Note: the PDK is modified. The flow below ran on IHP SG13G2 with a modified .lib file, in which the cells' delays, pin capacitances and power were randomly rescaled. The results are therefore not those of the original IHP SG13G2. The other PDK files (.lef, .gds, wire RC) are unchanged.

===== config.mk =====
export PLATFORM = ihp-sg13g2
export DESIGN_NAME = clk_div_prog
export DESIGN_NICKNAME = d
export VERILOG_FILES = /design/src/rtl/clk_div_pkg.sv /design/src/rtl/clk_div_half_ext.sv /design/src/rtl/clk_div_prog.sv
export SDC_FILE = /design/constraint.sdc
export NUM_CORES = 1
export LEC_CHECK = 0
export BUFFER_PORTS_ARGS = -buffer_cell sg13g2_buf_2
export CORE_MARGIN = 25
export CORE_UTILIZATION = 54
export CTS_CLUSTER_SIZE = 6
export DETAILED_ROUTE_END_ITERATION = 16
export GPL_ROUTABILITY_DRIVEN = 1
export LIB_FILES = /design/modified/sg13g2_stdcell_typ_1p20V_25C.lib
export PLACE_DENSITY = 0.77
export SLEW_MARGIN = 40
export SYNTH_ARGS = -nofsm -noshare
export SYNTH_HDL_FRONTEND = slang
export SYNTH_HIERARCHICAL = 1
export SYNTH_SLANG_ARGS = --single-unit
export TNS_END_PERCENT = 20

===== constraint.sdc =====
create_clock -name clk_in -period 1.4 [get_ports clk_in]
set_clock_uncertainty 0.05 [all_clocks]
set_input_delay 0.14 -clock clk_in [delete_from_list [all_inputs] [get_ports clk_in]]
set_output_delay 0.14 -clock clk_in [all_outputs]
set_load 0.1 [all_outputs]

===== src/rtl/clk_div_pkg.sv =====
// Shared definitions for the programmable clock divider: state encoding,
// minimum legal ratio and the ratio clamp applied on configuration accept.
package clk_div_pkg;

  localparam logic [0:0] ST_IDLE = 1'b0;
  localparam logic [0:0] ST_RUN  = 1'b1;

  localparam int unsigned MIN_DIV = 2;

  // Ratios below MIN_DIV cannot form a high and a low phase, so they are raised.
  function automatic logic [31:0] clamp_div(input logic [31:0] req);
    return (req < MIN_DIV) ? 32'(MIN_DIV) : req;
  endfunction

endpackage


===== src/rtl/clk_div_half_ext.sv =====
// Falling-edge stretch flop: extends the high phase by half a clk cycle for
// odd ratios so the divided clock keeps a 50% duty cycle.
module clk_div_half_ext (
  input  logic clk_i,
  input  logic rst_i,
  input  logic p_i,
  input  logic odd_i,
  output logic n_o
);

  logic n_q;

  always_ff @(negedge clk_i or posedge rst_i) begin
    if (rst_i) begin
      n_q <= 1'b0;
    end else begin
      n_q <= p_i & odd_i;
    end
  end

  assign n_o = n_q;

endmodule


===== src/rtl/clk_div_prog.sv =====
// Runtime-programmable 50% duty integer clock divider with glitch-free ratio
// reload and start/stop, both taking effect only at a period boundary.
module clk_div_prog
  import clk_div_pkg::*;
#(
  parameter int unsigned DIV_W       = 8,
  parameter int unsigned DIV_DEFAULT = 3
) (
  input  logic             clk_in,
  input  logic             rst,
  input  logic             en,
  input  logic             cfg_valid,
  input  logic [DIV_W-1:0] cfg_div,
  output logic             cfg_ready,
  output logic [DIV_W-1:0] cur_div,
  output logic             active,
  output logic             period_tick,
  output logic             clk_out
);

  localparam logic [DIV_W-1:0] DIV_RST = DIV_W'(DIV_DEFAULT);
  localparam logic [DIV_W-1:0] ONE     = DIV_W'(1);

  logic [0:0]       state_q,   state_d;
  logic [DIV_W-1:0] cur_div_q, cur_div_d;
  logic             cur_odd_q, cur_odd_d;
  logic [DIV_W-1:0] cnt_q,     cnt_d;
  logic             pend_q,    pend_d;
  logic [DIV_W-1:0] shadow_q,  shadow_d;
  logic             p_q,       p_d;
  logic             tick_q,    tick_d;

  logic             n_q;
  logic             accept;
  logic             at_bound;
  logic             apply;
  logic [DIV_W-1:0] eff_div;
  logic [DIV_W-1:0] half_div;
  logic [DIV_W-1:0] cnt_inc;
  logic [DIV_W-1:0] cfg_clamped;

  assign cfg_clamped = DIV_W'(clamp_div(32'(cfg_div)));
  assign accept      = cfg_valid & ~pend_q;

  // IDLE counts as a boundary every cycle so a pending ratio lands before the first period.
  assign at_bound = (state_q == ST_RUN) ? (cnt_q == (cur_div_q - ONE)) : 1'b1;
  assign apply    = pend_q & at_bound;
  assign eff_div  = apply ? shadow_q : cur_div_q;
  assign half_div = cur_div_q >> 1;
  assign cnt_inc  = cnt_q + ONE;

  always_comb begin
    state_d   = state_q;
    cur_div_d = cur_div_q;
    cur_odd_d = cur_odd_q;
    cnt_d     = cnt_q;
    pend_d    = pend_q;
    shadow_d  = shadow_q;
    p_d       = p_q;
    tick_d    = 1'b0;

    if (apply) begin
      cur_div_d = shadow_q;
      cur_odd_d = shadow_q[0];
      pend_d    = 1'b0;
    end

    if (accept) begin
      pend_d   = 1'b1;
      shadow_d = cfg_clamped;
    end

    if (at_bound) begin
      if (en) begin
        state_d = ST_RUN;
        cnt_d   = '0;
        p_d     = 1'b1;
        tick_d  = 1'b1;
      end else begin
        // Park so that a later enable restarts cleanly from the boundary.
        state_d = ST_IDLE;
        cnt_d   = eff_div - ONE;
        p_d     = 1'b0;
      end
    end else begin
      cnt_d = cnt_inc;
      p_d   = (cnt_inc < half_div);
    end
  end

  always_ff @(posedge clk_in or posedge rst) begin
    if (rst) begin
      state_q   <= ST_IDLE;
      cur_div_q <= DIV_RST;
      cur_odd_q <= DIV_RST[0];
      cnt_q     <= DIV_RST - ONE;
      pend_q    <= 1'b0;
      shadow_q  <= DIV_RST;
      p_q       <= 1'b0;
      tick_q    <= 1'b0;
    end else begin
      state_q   <= state_d;
      cur_div_q <= cur_div_d;
      cur_odd_q <= cur_odd_d;
      cnt_q     <= cnt_d;
      pend_q    <= pend_d;
      shadow_q  <= shadow_d;
      p_q       <= p_d;
      tick_q    <= tick_d;
    end
  end

  clk_div_half_ext u_half_ext (
    .clk_i (clk_in),
    .rst_i (rst),
    .p_i   (p_q),
    .odd_i (cur_odd_q),
    .n_o   (n_q)
  );

  assign clk_out     = p_q | n_q;
  assign cfg_ready   = ~pend_q;
  assign cur_div     = cur_div_q;
  assign active      = (state_q == ST_RUN);
  assign period_tick = tick_q;

endmodule


===== ihp-sg13g2_excerpts/config.mk =====
# Some lines of ihp-sg13g2/config.mk
# A value set with ?= is a default, which the design's own settings replace.
export DONT_USE_CELLS += \
sg13g2_lgcp_1 \
sg13g2_sighold \
sg13g2_slgcp_1 \
sg13g2_dfrbp_2
export IO_PLACER_V ?= Metal2
export IO_PLACER_H ?= Metal3
export MIN_ROUTING_LAYER    ?= Metal2
export MAX_ROUTING_LAYER    ?= Metal5

===== ihp-sg13g2_excerpts/tech.lef =====
# Some lines of ihp-sg13g2/lef/sg13g2_tech.lef
LAYER Metal1
  TYPE ROUTING ;
  DIRECTION HORIZONTAL ;
  PITCH 0.42 ;
  WIDTH 0.16 ;
END Metal1
LAYER Metal2
  TYPE ROUTING ;
  DIRECTION VERTICAL ;
  PITCH 0.48 ;
  WIDTH 0.20 ;
END Metal2
LAYER Metal3
  TYPE ROUTING ;
  DIRECTION HORIZONTAL ;
  PITCH 0.42 ;
  WIDTH 0.20 ;
END Metal3
LAYER Metal4
  TYPE ROUTING ;
  DIRECTION VERTICAL ;
  PITCH 0.48 ;
  WIDTH 0.20 ;
END Metal4
LAYER Metal5
  TYPE ROUTING ;
  DIRECTION HORIZONTAL ;
  PITCH 0.42 ;
  WIDTH 0.20 ;
END Metal5
# Some lines of ihp-sg13g2/lef/sg13g2_stdcell.lef
SITE CoreSite
  CLASS CORE ;
  SIZE 0.48 BY 3.78 ;
END CoreSite

===== ihp-sg13g2_excerpts/setRC.tcl =====
# Some lines of ihp-sg13g2/setRC.tcl
# Resistance in kohm and capacitance in pF, per um of wire. Final timing uses extracted values instead.
set_layer_rc -layer Metal2 -resistance 2.53519E-03 -capacitance 1.69121E-04
set_layer_rc -layer Metal3 -resistance 1.54329E-03 -capacitance 1.82832E-04
set_layer_rc -layer Metal4 -resistance 6.31424E-04 -capacitance 1.66454E-04
set_layer_rc -layer Metal5 -resistance 6.84051E-04 -capacitance 8.57431E-05
set_wire_rc -signal -resistance 2.07259E-03 -capacitance 1.73072E-04
set_wire_rc -clock -resistance 2.48603E-03 -capacitance 1.44812E-04

===== ihp-sg13g2_excerpts/modified/cells.lib =====
/* Modified .lib (not the original IHP SG13G2 values) */
/* An excerpt, not the whole library; the values are the modified ones that the flow read. It holds,
   for a selection of cell families, the type with the most total area after synthesis of the first
   run. The tables are samples, cut to their first index points. Everything else is left out. */
/* /design/modified/sg13g2_stdcell_typ_1p20V_25C.lib (modified) */
library (sg13g2_stdcell_typ_1p20V_25C) {
  delay_model : table_lookup;
  capacitive_load_unit (1,pf);
  leakage_power_unit : "1pW";
  time_unit : "1ns";
  voltage_unit : "1V";
  nom_voltage : 1.2;
  power_lut_template (POWER_7x7ds1) {
    variable_1 : input_transition_time;
    variable_2 : total_output_net_capacitance;
  }
  lu_table_template (TIMING_DELAY_7x7ds1) {
    variable_1 : input_net_transition;
    variable_2 : total_output_net_capacitance;
  }
  power_lut_template (passive_POWER_7x1ds1) {
    variable_1 : input_transition_time;
  }
  cell (sg13g2_a21oi_1) {
    area : 9.072;
    cell_leakage_power : 100.74;
    pin (Y) {
      direction : "output";
      function : "!((A1*A2)+B1)";
      timing () {
        related_pin : "A1";
        timing_sense : negative_unate;
        timing_type : combinational;
        cell_rise (TIMING_DELAY_7x7ds1) {
          index_1 ("0.0186, 0.0966, 0.174");
          index_2 ("0.001, 0.0234, 0.039");
          values ( \
            "0.0347135, 0.13224, 0.198865", \
            "0.0537594, 0.15626, 0.223198", \
            "0.0641851, 0.176454, 0.244244" \
          );
        }
      }
    }
    pin (A1) {
      direction : "input";
      capacitance : 0.00437018;
      rise_capacitance : 0.00432958;
      fall_capacitance : 0.00441078;
    }
    pin (A2) {
      direction : "input";
      capacitance : 0.00442176;
      rise_capacitance : 0.00448894;
      fall_capacitance : 0.00435458;
    }
    pin (B1) {
      direction : "input";
      capacitance : 0.00417352;
      rise_capacitance : 0.00427576;
      fall_capacitance : 0.0040713;
    }
  }
  cell (sg13g2_and2_1) {
    area : 9.072;
    cell_leakage_power : 162.38;
    pin (X) {
      direction : "output";
      function : "(A*B)";
      timing () {
        related_pin : "A";
        timing_sense : positive_unate;
        timing_type : combinational;
        cell_rise (TIMING_DELAY_7x7ds1) {
          index_1 ("0.0186, 0.0966, 0.174");
          index_2 ("0.001, 0.0234");
          values ( \
            "0.0596677, 0.121574", \
            "0.0886385, 0.151421", \
            "0.10765, 0.171176" \
          );
        }
      }
    }
    pin (A) {
      direction : "input";
      capacitance : 0.00345788;
      rise_capacitance : 0.00346034;
      fall_capacitance : 0.00345541;
    }
    pin (B) {
      direction : "input";
      capacitance : 0.00344912;
      rise_capacitance : 0.00352172;
      fall_capacitance : 0.00337653;
    }
  }
  cell (sg13g2_buf_8) {
    area : 23.5872;
    cell_leakage_power : 1032.11;
    pin (X) {
      direction : "output";
      function : "A";
      timing () {
        related_pin : "A";
        timing_sense : positive_unate;
        timing_type : combinational;
        cell_rise (TIMING_DELAY_7x7ds1) {
          index_1 ("0.0186, 0.0966, 0.174");
          index_2 ("0.001, 0.1872");
          values ( \
            "0.0564291, 0.129998", \
            "0.0946153, 0.169372", \
            "0.119459, 0.196199" \
          );
        }
      }
    }
    pin (A) {
      direction : "input";
      capacitance : 0.00907973;
      rise_capacitance : 0.00923138;
      fall_capacitance : 0.00892808;
    }
  }
  cell (sg13g2_dfrbpq_1) {
    area : 48.9888;
    cell_leakage_power : 367.572;
    pin (Q) {
      direction : "output";
      function : "IQ";
      timing () {
        related_pin : "CLK";
        timing_sense : non_unate;
        timing_type : rising_edge;
        cell_rise (TIMING_DELAY_7x7ds1) {
          index_1 ("0.0186, 0.0966");
          index_2 ("0.001, 0.0234");
          values ( \
            "0.115671, 0.163951", \
            "0.143473, 0.192179" \
          );
        }
      }
    }
    pin (CLK) {
      direction : "input";
      capacitance : 0.00412682;
      rise_capacitance : 0.00442433;
      fall_capacitance : 0.00377973;
      internal_power () {
        rise_power (passive_POWER_7x1ds1) {
          index_1 ("0.0186, 0.0966, 0.174");
          values ( \
            "0.0121515, 0.0117266, 0.0117556" \
          );
        }
      }
    }
    pin (D) {
      direction : "input";
      capacitance : 0.00211523;
      rise_capacitance : 0.0021002;
      fall_capacitance : 0.00213028;
    }
    pin (RESET_B) {
      direction : "input";
      capacitance : 0.00757912;
      rise_capacitance : 0.00759392;
      fall_capacitance : 0.00756679;
    }
    ff (IQ,IQN) {
      clear : "RESET_B'";
      clocked_on : "CLK";
      next_state : "D";
    }
  }
  cell (sg13g2_inv_1) {
    area : 5.4432;
    cell_leakage_power : 56.7029;
    pin (Y) {
      direction : "output";
      function : "!(A)";
      timing () {
        related_pin : "A";
        timing_sense : negative_unate;
        timing_type : combinational;
        cell_rise (TIMING_DELAY_7x7ds1) {
          index_1 ("0.0186, 0.0966, 0.174");
          index_2 ("0.001, 0.0234");
          values ( \
            "0.0119275, 0.0492402", \
            "0.0231034, 0.0738798", \
            "0.0286864, 0.0933974" \
          );
        }
      }
    }
    pin (A) {
      direction : "input";
      capacitance : 0.00407178;
      rise_capacitance : 0.00414526;
      fall_capacitance : 0.00399831;
    }
  }
  cell (sg13g2_mux2_1) {
    area : 18.144;
    cell_leakage_power : 224.168;
    pin (X) {
      direction : "output";
      function : "(!S*A0)+(S*A1)";
      timing () {
        related_pin : "A0";
        timing_sense : positive_unate;
        timing_type : combinational;
        cell_rise (TIMING_DELAY_7x7ds1) {
          index_1 ("0.0186, 0.0966, 0.174");
          index_2 ("0.001, 0.0234, 0.039");
          values ( \
            "0.0474351, 0.0898365, 0.116489", \
            "0.068758, 0.111359, 0.138069", \
            "0.083268, 0.126405, 0.153201" \
          );
        }
      }
      internal_power () {
        related_pin : "S";
        rise_power (POWER_7x7ds1) {
          index_1 ("0.0186, 0.0966, 0.174");
          index_2 ("0.001, 0.0234, 0.039");
          values ( \
            "0.00717065, 0.00747132, 0.00749305", \
            "0.00709849, 0.00738392, 0.00743005", \
            "0.00707384, 0.00730334, 0.007352" \
          );
        }
      }
    }
    pin (A0) {
      direction : "input";
      capacitance : 0.00330885;
      rise_capacitance : 0.00335938;
      fall_capacitance : 0.00325832;
    }
    pin (A1) {
      direction : "input";
      capacitance : 0.00343269;
      rise_capacitance : 0.00348301;
      fall_capacitance : 0.00338236;
    }
    pin (S) {
      direction : "input";
      capacitance : 0.00600987;
      rise_capacitance : 0.00606494;
      fall_capacitance : 0.0059548;
    }
  }
  cell (sg13g2_nand2_1) {
    area : 7.2576;
    cell_leakage_power : 100.745;
    pin (Y) {
      direction : "output";
      function : "!(A*B)";
      timing () {
        related_pin : "A";
        timing_sense : negative_unate;
        timing_type : combinational;
        cell_rise (TIMING_DELAY_7x7ds1) {
          index_1 ("0.0186, 0.0966, 0.174");
          index_2 ("0.001, 0.0234");
          values ( \
            "0.0129493, 0.0495104", \
            "0.0249122, 0.0738224", \
            "0.0308822, 0.0930856" \
          );
        }
      }
    }
    pin (A) {
      direction : "input";
      capacitance : 0.0041846;
      rise_capacitance : 0.00424508;
      fall_capacitance : 0.00412412;
    }
    pin (B) {
      direction : "input";
      capacitance : 0.00431827;
      rise_capacitance : 0.00448924;
      fall_capacitance : 0.00414729;
    }
  }
  cell (sg13g2_nor3_1) {
    area : 9.072;
    cell_leakage_power : 99.8383;
    pin (Y) {
      direction : "output";
      function : "!(A+B+C)";
      timing () {
        related_pin : "A";
        timing_sense : negative_unate;
        timing_type : combinational;
        cell_rise (TIMING_DELAY_7x7ds1) {
          index_1 ("0.0186, 0.0966, 0.174");
          index_2 ("0.001, 0.0234, 0.039");
          values ( \
            "0.0683223, 0.245286, 0.366806", \
            "0.0910826, 0.269656, 0.391557", \
            "0.104905, 0.288968, 0.41106" \
          );
        }
      }
    }
    pin (A) {
      direction : "input";
      capacitance : 0.00343252;
      rise_capacitance : 0.00338595;
      fall_capacitance : 0.00347907;
    }
    pin (B) {
      direction : "input";
      capacitance : 0.00344538;
      rise_capacitance : 0.00343442;
      fall_capacitance : 0.00345634;
    }
    pin (C) {
      direction : "input";
      capacitance : 0.00330459;
      rise_capacitance : 0.00339285;
      fall_capacitance : 0.00321633;
    }
  }
  cell (sg13g2_o21ai_1) {
    area : 9.072;
    cell_leakage_power : 107.644;
    pin (Y) {
      direction : "output";
      function : "!((A1+A2)*B1)";
      timing () {
        related_pin : "A1";
        timing_sense : negative_unate;
        timing_type : combinational;
        cell_rise (TIMING_DELAY_7x7ds1) {
          index_1 ("0.0186, 0.0966");
          index_2 ("0.001, 0.0234, 0.039");
          values ( \
            "0.0380997, 0.127467, 0.188661", \
            "0.0543485, 0.145938, 0.207293" \
          );
        }
      }
      internal_power () {
        related_pin : "B1";
        rise_power (POWER_7x7ds1) {
          index_1 ("0.0186, 0.0966, 0.174");
          index_2 ("0.001, 0.0234, 0.039");
          values ( \
            "0.0012946, 0.00168719, 0.00168136", \
            "0.00117737, 0.00150676, 0.00153655", \
            "0.00129071, 0.00139619, 0.00150042" \
          );
        }
      }
    }
    pin (A1) {
      direction : "input";
      capacitance : 0.00431558;
      rise_capacitance : 0.00443415;
      fall_capacitance : 0.00419702;
    }
    pin (A2) {
      direction : "input";
      capacitance : 0.00427597;
      rise_capacitance : 0.00451525;
      fall_capacitance : 0.00403668;
    }
    pin (B1) {
      direction : "input";
      capacitance : 0.00410833;
      rise_capacitance : 0.00422351;
      fall_capacitance : 0.00399314;
    }
  }
  cell (sg13g2_or2_1) {
    area : 9.072;
    cell_leakage_power : 135.576;
    pin (X) {
      direction : "output";
      function : "(A+B)";
      timing () {
        related_pin : "A";
        timing_sense : positive_unate;
        timing_type : combinational;
        cell_rise (TIMING_DELAY_7x7ds1) {
          index_1 ("0.0186, 0.0966, 0.174");
          index_2 ("0.001, 0.0234, 0.039");
          values ( \
            "0.055803, 0.121118, 0.164116", \
            "0.0925951, 0.158428, 0.201479", \
            "0.116322, 0.183015, 0.226026" \
          );
        }
      }
    }
    pin (A) {
      direction : "input";
      capacitance : 0.00328344;
      rise_capacitance : 0.00327087;
      fall_capacitance : 0.00329599;
    }
    pin (B) {
      direction : "input";
      capacitance : 0.00305517;
      rise_capacitance : 0.00312412;
      fall_capacitance : 0.00298621;
    }
  }
  cell (sg13g2_xnor2_1) {
    area : 14.5152;
    cell_leakage_power : 151.918;
    pin (Y) {
      direction : "output";
      function : "!(A^B)";
      timing () {
        related_pin : "A";
        timing_sense : non_unate;
        timing_type : combinational;
        cell_rise (TIMING_DELAY_7x7ds1) {
          index_1 ("0.0186, 0.0966, 0.174");
          index_2 ("0.001, 0.0234, 0.039");
          values ( \
            "0.0359014, 0.123034, 0.182389", \
            "0.0540789, 0.144265, 0.20386", \
            "0.0653712, 0.162602, 0.222712" \
          );
        }
      }
    }
    pin (A) {
      direction : "input";
      capacitance : 0.00781429;
      rise_capacitance : 0.00786042;
      fall_capacitance : 0.00776815;
    }
    pin (B) {
      direction : "input";
      capacitance : 0.00707275;
      rise_capacitance : 0.00710236;
      fall_capacitance : 0.00704314;
    }
  }
}

Results with the modified .lib:
* The excerpt's cells in the synthesized netlist of the first run
** Instances and area
- dfrbpq_1 :: number 30, total area 1469.7 um^2
- mux2_1 :: number 20, total area 362.9 um^2
- o21ai_1 :: number 17, total area 154.2 um^2
- xnor2_1 :: number 10, total area 145.2 um^2
- a21oi_1 :: number 15, total area 136.1 um^2
- nor3_1 :: number 13, total area 117.9 um^2
- nand2_1 :: number 14, total area 101.6 um^2
- inv_1 :: number 16, total area 87.1 um^2
- buf_8 :: number 3, total area 70.8 um^2
- and2_1 :: number 7, total area 63.5 um^2
- or2_1 :: number 7, total area 63.5 um^2
- other types (21) :: number 89, total area 974.1 um^2
- total :: number 241, total area 3746.5 um^2

Results with the modified .lib:
==> results.sh, run 1 <==
export IMPL_clock_sinks=30
export IMPL_grtUsageTotal=0.0566
export IMPL_grt_pass1_wl_mm=11.3
export IMPL_synth_seq_area_share=0.392
export IMPL_drv_cap=0
export IMPL_drive_above_1_share=0.165
export IMPL_grt_max_degree=9
export IMPL_crit_type="flip-flop to primary output"
export IMPL_outcome="complete, but fails checks"
export IMPL_stdcell_count=297
export IMPL_area_delta_synth_final_pct=14.0
export IMPL_via_per_inst=6.19
export IMPL_maxSlewHeadroom=0.859
export IMPL_die_w_um=133
export IMPL_slowest_delay_ps=120
export IMPL_fp_coreArea_mm2=0.00655
export IMPL_grt_overflow_total=0
export IMPL_place_gp_congestion=0.483
export IMPL_cts_max_path_buffers=2
export IMPL_grt_pass1_vias=1842
export IMPL_crit_required_ps=1210
export IMPL_postCtsSetupRepairBufs=0
export IMPL_cp_arrival_ps=1250
export IMPL_cp_start_kind="flip-flop"
export IMPL_drt_total_wl_mm=7.07
export IMPL_syn_nets=253
export IMPL_pin_count=24
export IMPL_die_area_mm2=0.0178
export IMPL_rows=21
export IMPL_hold_viol=0
export IMPL_drt_iter0_drc=126
export IMPL_post_route_drc_count=0
export IMPL_root_buffer="buf_4"
export IMPL_tightest_slew_ps=354
export IMPL_routedWlPerCell_um=23.8
export IMPL_cts_tree="built"
export IMPL_hpwlAfterDp_mm=5.28
export IMPL_synth_avg_cell_area_um2=15.5
export IMPL_nWellTaps=0
export IMPL_syn_area_mm2=0.00375
export IMPL_leakage_nw=217
export IMPL_dr_pass1_iters=4
export IMPL_synth_top_flop_cell="dfrbpq_1"
export IMPL_violations="negative setup slack"
export IMPL_place_inst=276
export IMPL_cp_slowest_cell="dfrbpq_1"
export IMPL_whs_ps=21.7
export IMPL_place_ws_ps=47.3
export IMPL_yosysWarnings=4
export IMPL_drv_fanout=0
export IMPL_dpl_instance_area_mm2=0.00397
export IMPL_synthDistinctLibCells=32
export IMPL_yosys_area_top_type="dfrbpq_1"
export IMPL_ys_ff_latch=30
export IMPL_port_buffers=23
export IMPL_finalNetCount=306
export IMPL_synthCells=241
export IMPL_end_kind="primary output"
export IMPL_cts_buffers=9
export IMPL_synth_area_leaders="dfrbpq_1 39%, mux2_1 9.7%, o21ai_1 4.1%"
export IMPL_synth_top_area_share=0.392
export IMPL_final_max_slew_violation_count=0
export IMPL_grt_antenna_before_repair=0
export IMPL_die_h_um=133
export IMPL_ir_drop_uv=9540
export IMPL_ant_nets=0
export IMPL_setup_ws_ps=-44.9
export IMPL_hp_class="input port to flip-flop"
export IMPL_critPathMaxFanout=1
export IMPL_clk_pin_slew_ps=40
export IMPL_cp_cell_sequence="or2_1 -> buf_8"
export IMPL_rsz0062_at_grt="yes"
export IMPL_vias=1837
export IMPL_finalSetupViolCount=1
export IMPL_cts_max_level=3
export IMPL_clock_latency_ps=230
export IMPL_initial_core_util=0.572
export IMPL_diodes=0
export IMPL_cellPowerDensity_mw_per_mm2=1170
export IMPL_fin_area_mm2=0.00427
-- final timing paths --
check | start | end | slack (ps) | cells past startpoint
setup / recovery | u_half_ext/n_o$_DFF_NP0_ | clk_out | -40 | 2
max in group asynchronous | rst | u_half_ext/n_o$_DFF_NP0_ | 540 | 2
hold / removal | cfg_div[4] | shadow_q[4]$_DFFE_PP0P_ | 20 | 2
min in group asynchronous | rst | cnt_q[4]$_DFF_PP0_ | 130 | 2
setup reg to reg | cur_div[0]$_DFF_PP1_ | cur_div[0]$_DFF_PP1_ | 90 | 9
hold reg to reg | shadow_q[7]$_DFFE_PP0P_ | shadow_q[7]$_DFFE_PP0P_ | 190 | 1
-- registers in the layout (all words and copies together) (netlist names) --
name	flops
cnt_q	8
cur_div	8
shadow_q	8
active	1
cur_odd_q	1
p_q	1
pend_q	1
period_tick	1
u_half_ext/n_o	1
-- layout make-up --
type                       instances  area, um2
clock buffer                      12        152
clock inverter                     3       16.3
fill                             343       2280
inverter                          15       81.6
multi-input combinational        180       1990
sequential                        30       1480
timing repair buffer              57        552
-- layer usage --
| metal | GRT usage | part of all wire | vias up | wire length, um |
|---|---|---|---|---|
| Metal1 | - | - | 962 | - |
| Metal2 | 0.149 | 0.56 | 836 | 3960 |
| Metal3 | 0.0852 | 0.42 | 39 | 2940 |
| Metal4 | 0 | 0.023 | 0 | 162 |
| Metal5 | 0 | 0 | - | 0 |
-- cells by family after synthesis --
family | synth area share
AOI/OAI and AO/OA | 0.136
xor gates and xnor gates | 0.0581
buffers and inverters | 0.0780
DFF | 0.392
muxes | 0.102
and+or+nand+nor | 0.234
-- layout by cell type (no fill, tap or decap), types with 6 or more instances in the layout --
cell           Yosys  layout
a21o_1             6       6
mux2_1            20      20
inv_1             16      18
buf_1              6      23
nand2_1           14      14
buf_4              0      10
or2_1              7       7
and2_1             7       7
nand2b_1          10      10
dfrbpq_1          30      26
nor3_1            13      12
buf_2              5      28
nand3b_1           7       7
xnor2_1           10      10
a21oi_1           15      15
nor2_1            13      13
o21ai_1           17      17
nor2b_1            8       8
dlygate4sd3_1      0       7
-- critical path: cells and delay by family, from the launching register on --
family,cells,cell delay [ps]
AND/OR/NAND/NOR,1,110
buffers and inverters,1,110
flip-flops,1,120
-- stage by stage --
step,utilization,setup TNS (ps),power [mW]
6_report,0.652,-44.9,5.01
5_1_grt,0.652,-79.5,5.31
4_1_cts,0.640,-51.3,4.99
3_5_place_dp,0.605,0,4.41
3_3_place_gp,0.605,0,4.38
2_1_floorplan,-,-762,4.08
-- synth_stat cells (all sizes together), types with 7 or more instances --
cell	instances
nand2b	10
nor3	14
xnor2	10
inv	16
mux2	21
nand3b	7
a21oi	16
nand2	15
and2	7
nor2b	8
nor2	13
buf	15
dfrbpq	30
a21o	7
or2	7
o21ai	17
-- repair_timing --
action,in CTS,in global routing
gates resized for setup,2,4
setup endpoints to repair,1,19
hold endpoints to repair,3,4
pin swaps,0,0
hold buffers,3,4
-- report_power, final --
group | switching (mW) | internal, mW | total [mW]
registers | 0.382 | 1.87 | 2.26
logic | 1.44 | 0.774 | 2.21
clock network | 0.285 | 0.256 | 0.541
No activity file was read; power rests on OpenSTA's default activity.
==> run 2: changes to the inputs <==
- SKIP_CTS_REPAIR_TIMING: not set -> 1
Results with the modified .lib:
==> results.sh, run 2 (synthesis gave the netlist of run 1 again) <==
export IMPL_diodes=0
export IMPL_crit_type="flip-flop to primary output"
export IMPL_vias=1841
export IMPL_ant_nets=0
export IMPL_cts_tree="built"
export IMPL_hpwlAfterDp_mm=5.28
export IMPL_nWellTaps=0
export IMPL_p_clk_frac=0.107
export IMPL_leakage_nw=217
export IMPL_drt_total_wl_mm=7.05
export IMPL_post_route_drc_count=0
export IMPL_rsz0062_at_grt="yes"
export IMPL_reg2reg_from="cur_div[0]$_DFF_PP1_"
export IMPL_hp_class="input port to flip-flop"
export IMPL_die_h_um=133
export IMPL_grt_max_degree=9
export IMPL_crit_required_ps=1210
export IMPL_crit_path_start="u_half_ext/n_o$_DFF_NP0_"
export IMPL_clock_latency_ps=230
export IMPL_r2r_cells=9
export IMPL_pin_count=24
export IMPL_area_delta_synth_final_pct=14.0
export IMPL_dr_pass1_iters=4
export IMPL_maxSlewHeadroom=0.859
export IMPL_tightest_slew_ps=354
export IMPL_finalSetupViolCount=1
export IMPL_fin_util=0.652
export IMPL_hold_viol=0
export IMPL_fp_coreArea_mm2=0.00655
export IMPL_min_from="cfg_div[4]"
export IMPL_violations="negative setup slack"
export IMPL_outcome="complete, but fails checks"
export IMPL_p_sw_mw=2.10
export IMPL_swShare=0.420
export IMPL_final_cell_mix="28 x buf_2, 26 x dfrbpq_1, 23 x buf_1"
export IMPL_cellPowerDensity_mw_per_mm2=1170
export IMPL_finalNetCount=306
export IMPL_place_gp_congestion=0.483
export IMPL_multi_input_area_mm2=0.00199
export IMPL_cp_arrival_ps=1250
export IMPL_seq_area_mm2=0.00148
export IMPL_root_buffer="buf_4"
export IMPL_pwr_share_seq=0.451
export IMPL_initial_core_util=0.572
export IMPL_drv_fanout=0
export IMPL_end_kind="primary output"
export IMPL_die_w_um=133
export IMPL_final_common_cell="buf_2"
export IMPL_grt_antenna_before_repair=0
export IMPL_drv_cap=0
export IMPL_fillers=343
export IMPL_grt_pass1_vias=1835
export IMPL_cp_start_kind="flip-flop"
export IMPL_p_int_mw=2.90
export IMPL_power_frac_comb=0.442
export IMPL_cts_buffers=9
export IMPL_worstHoldPathCells=2
export IMPL_drt_iter0_drc=86
export IMPL_final_max_slew_violation_count=0
export IMPL_cts_max_level=3
export IMPL_clk_pin_slew_ps=40
export IMPL_rows=21
export IMPL_critPathMaxFanout=1
export IMPL_clock_sinks=30
export IMPL_setup_ws_ps=-42.7
export IMPL_grt_overflow_total=0
export IMPL_routedWlPerCell_um=23.8
export IMPL_die_area_mm2=0.0178
export IMPL_via_per_inst=6.20
export IMPL_grtUsageTotal=0.0564
export IMPL_cts_max_path_buffers=2
export IMPL_grt_pass1_wl_mm=11.2
export IMPL_ir_drop_uv=9530
export IMPL_drive_above_1_share=0.165
export IMPL_port_buffers=23
export IMPL_place_ws_ps=47.3
[run 2: final cells by class]
type	count	area share
Sequential cell	30	0.346
Clock buffer	12	0.0357
Inverter	15	0.0191
Timing Repair Buffer	57	0.129
Multi-Input combinational cell	180	0.466
Clock inverter	3	0.00382
[run 2: per-stage QoR]
stage / TNS (ps) / instance area, um2 / hold WS, ps / power, mW / instances
floorplan: -762 / 3750 / 142 / 4.08 / 241
global placement: 0 / 3970 / 178 / 4.38 / 276
detailed placement: 0 / 3970 / 177 / 4.41 / 276
CTS: -115 / 4130 / -38.0 / 4.95 / 290
global route: -79.5 / 4270 / 3.27 / 5.31 / 297
finish: -42.7 / 4270 / 24.5 / 5.00 / 297
[run 2: per-layer routing]
layer	track usage	wire length, um	share of wire	vias to the layer above
Metal3	0.0856	2940	0.42	41
Metal1	-	-	-	963
Metal5	0	0	0	-
Metal4	0	227	0.032	0
Metal2	0.147	3880	0.55	837
[run 2: power by group through the flow]
stage / combinational [mW] / sequential, mW / clock, mW
2_1_floorplan: 1.69 / 2.38 / 0.00701
3_3_place_gp: 2.12 / 2.26 / 0.00701
3_5_place_dp: 2.14 / 2.27 / 0.00701
4_1_cts: 2.16 / 2.25 / 0.545
5_1_grt: 2.40 / 2.31 / 0.589
6_report: 2.21 / 2.26 / 0.538
[run 2: critical path, cell delays in order, from the launching register on]
cell      delay [ps]
dfrbpq_1         120
or2_1            110
buf_8            110
[run 2: worst paths after layout]
path	to	slack, ps
max in group asynchronous	u_half_ext/n_o$_DFF_NP0_	540
min	shadow_q[4]$_DFFE_PP0P_	20
min in group asynchronous	cnt_q[4]$_DFF_PP0_	140
min reg2reg	shadow_q[7]$_DFFE_PP0P_	180
max reg2reg	cur_div[0]$_DFF_PP1_	90
max	clk_out	-40
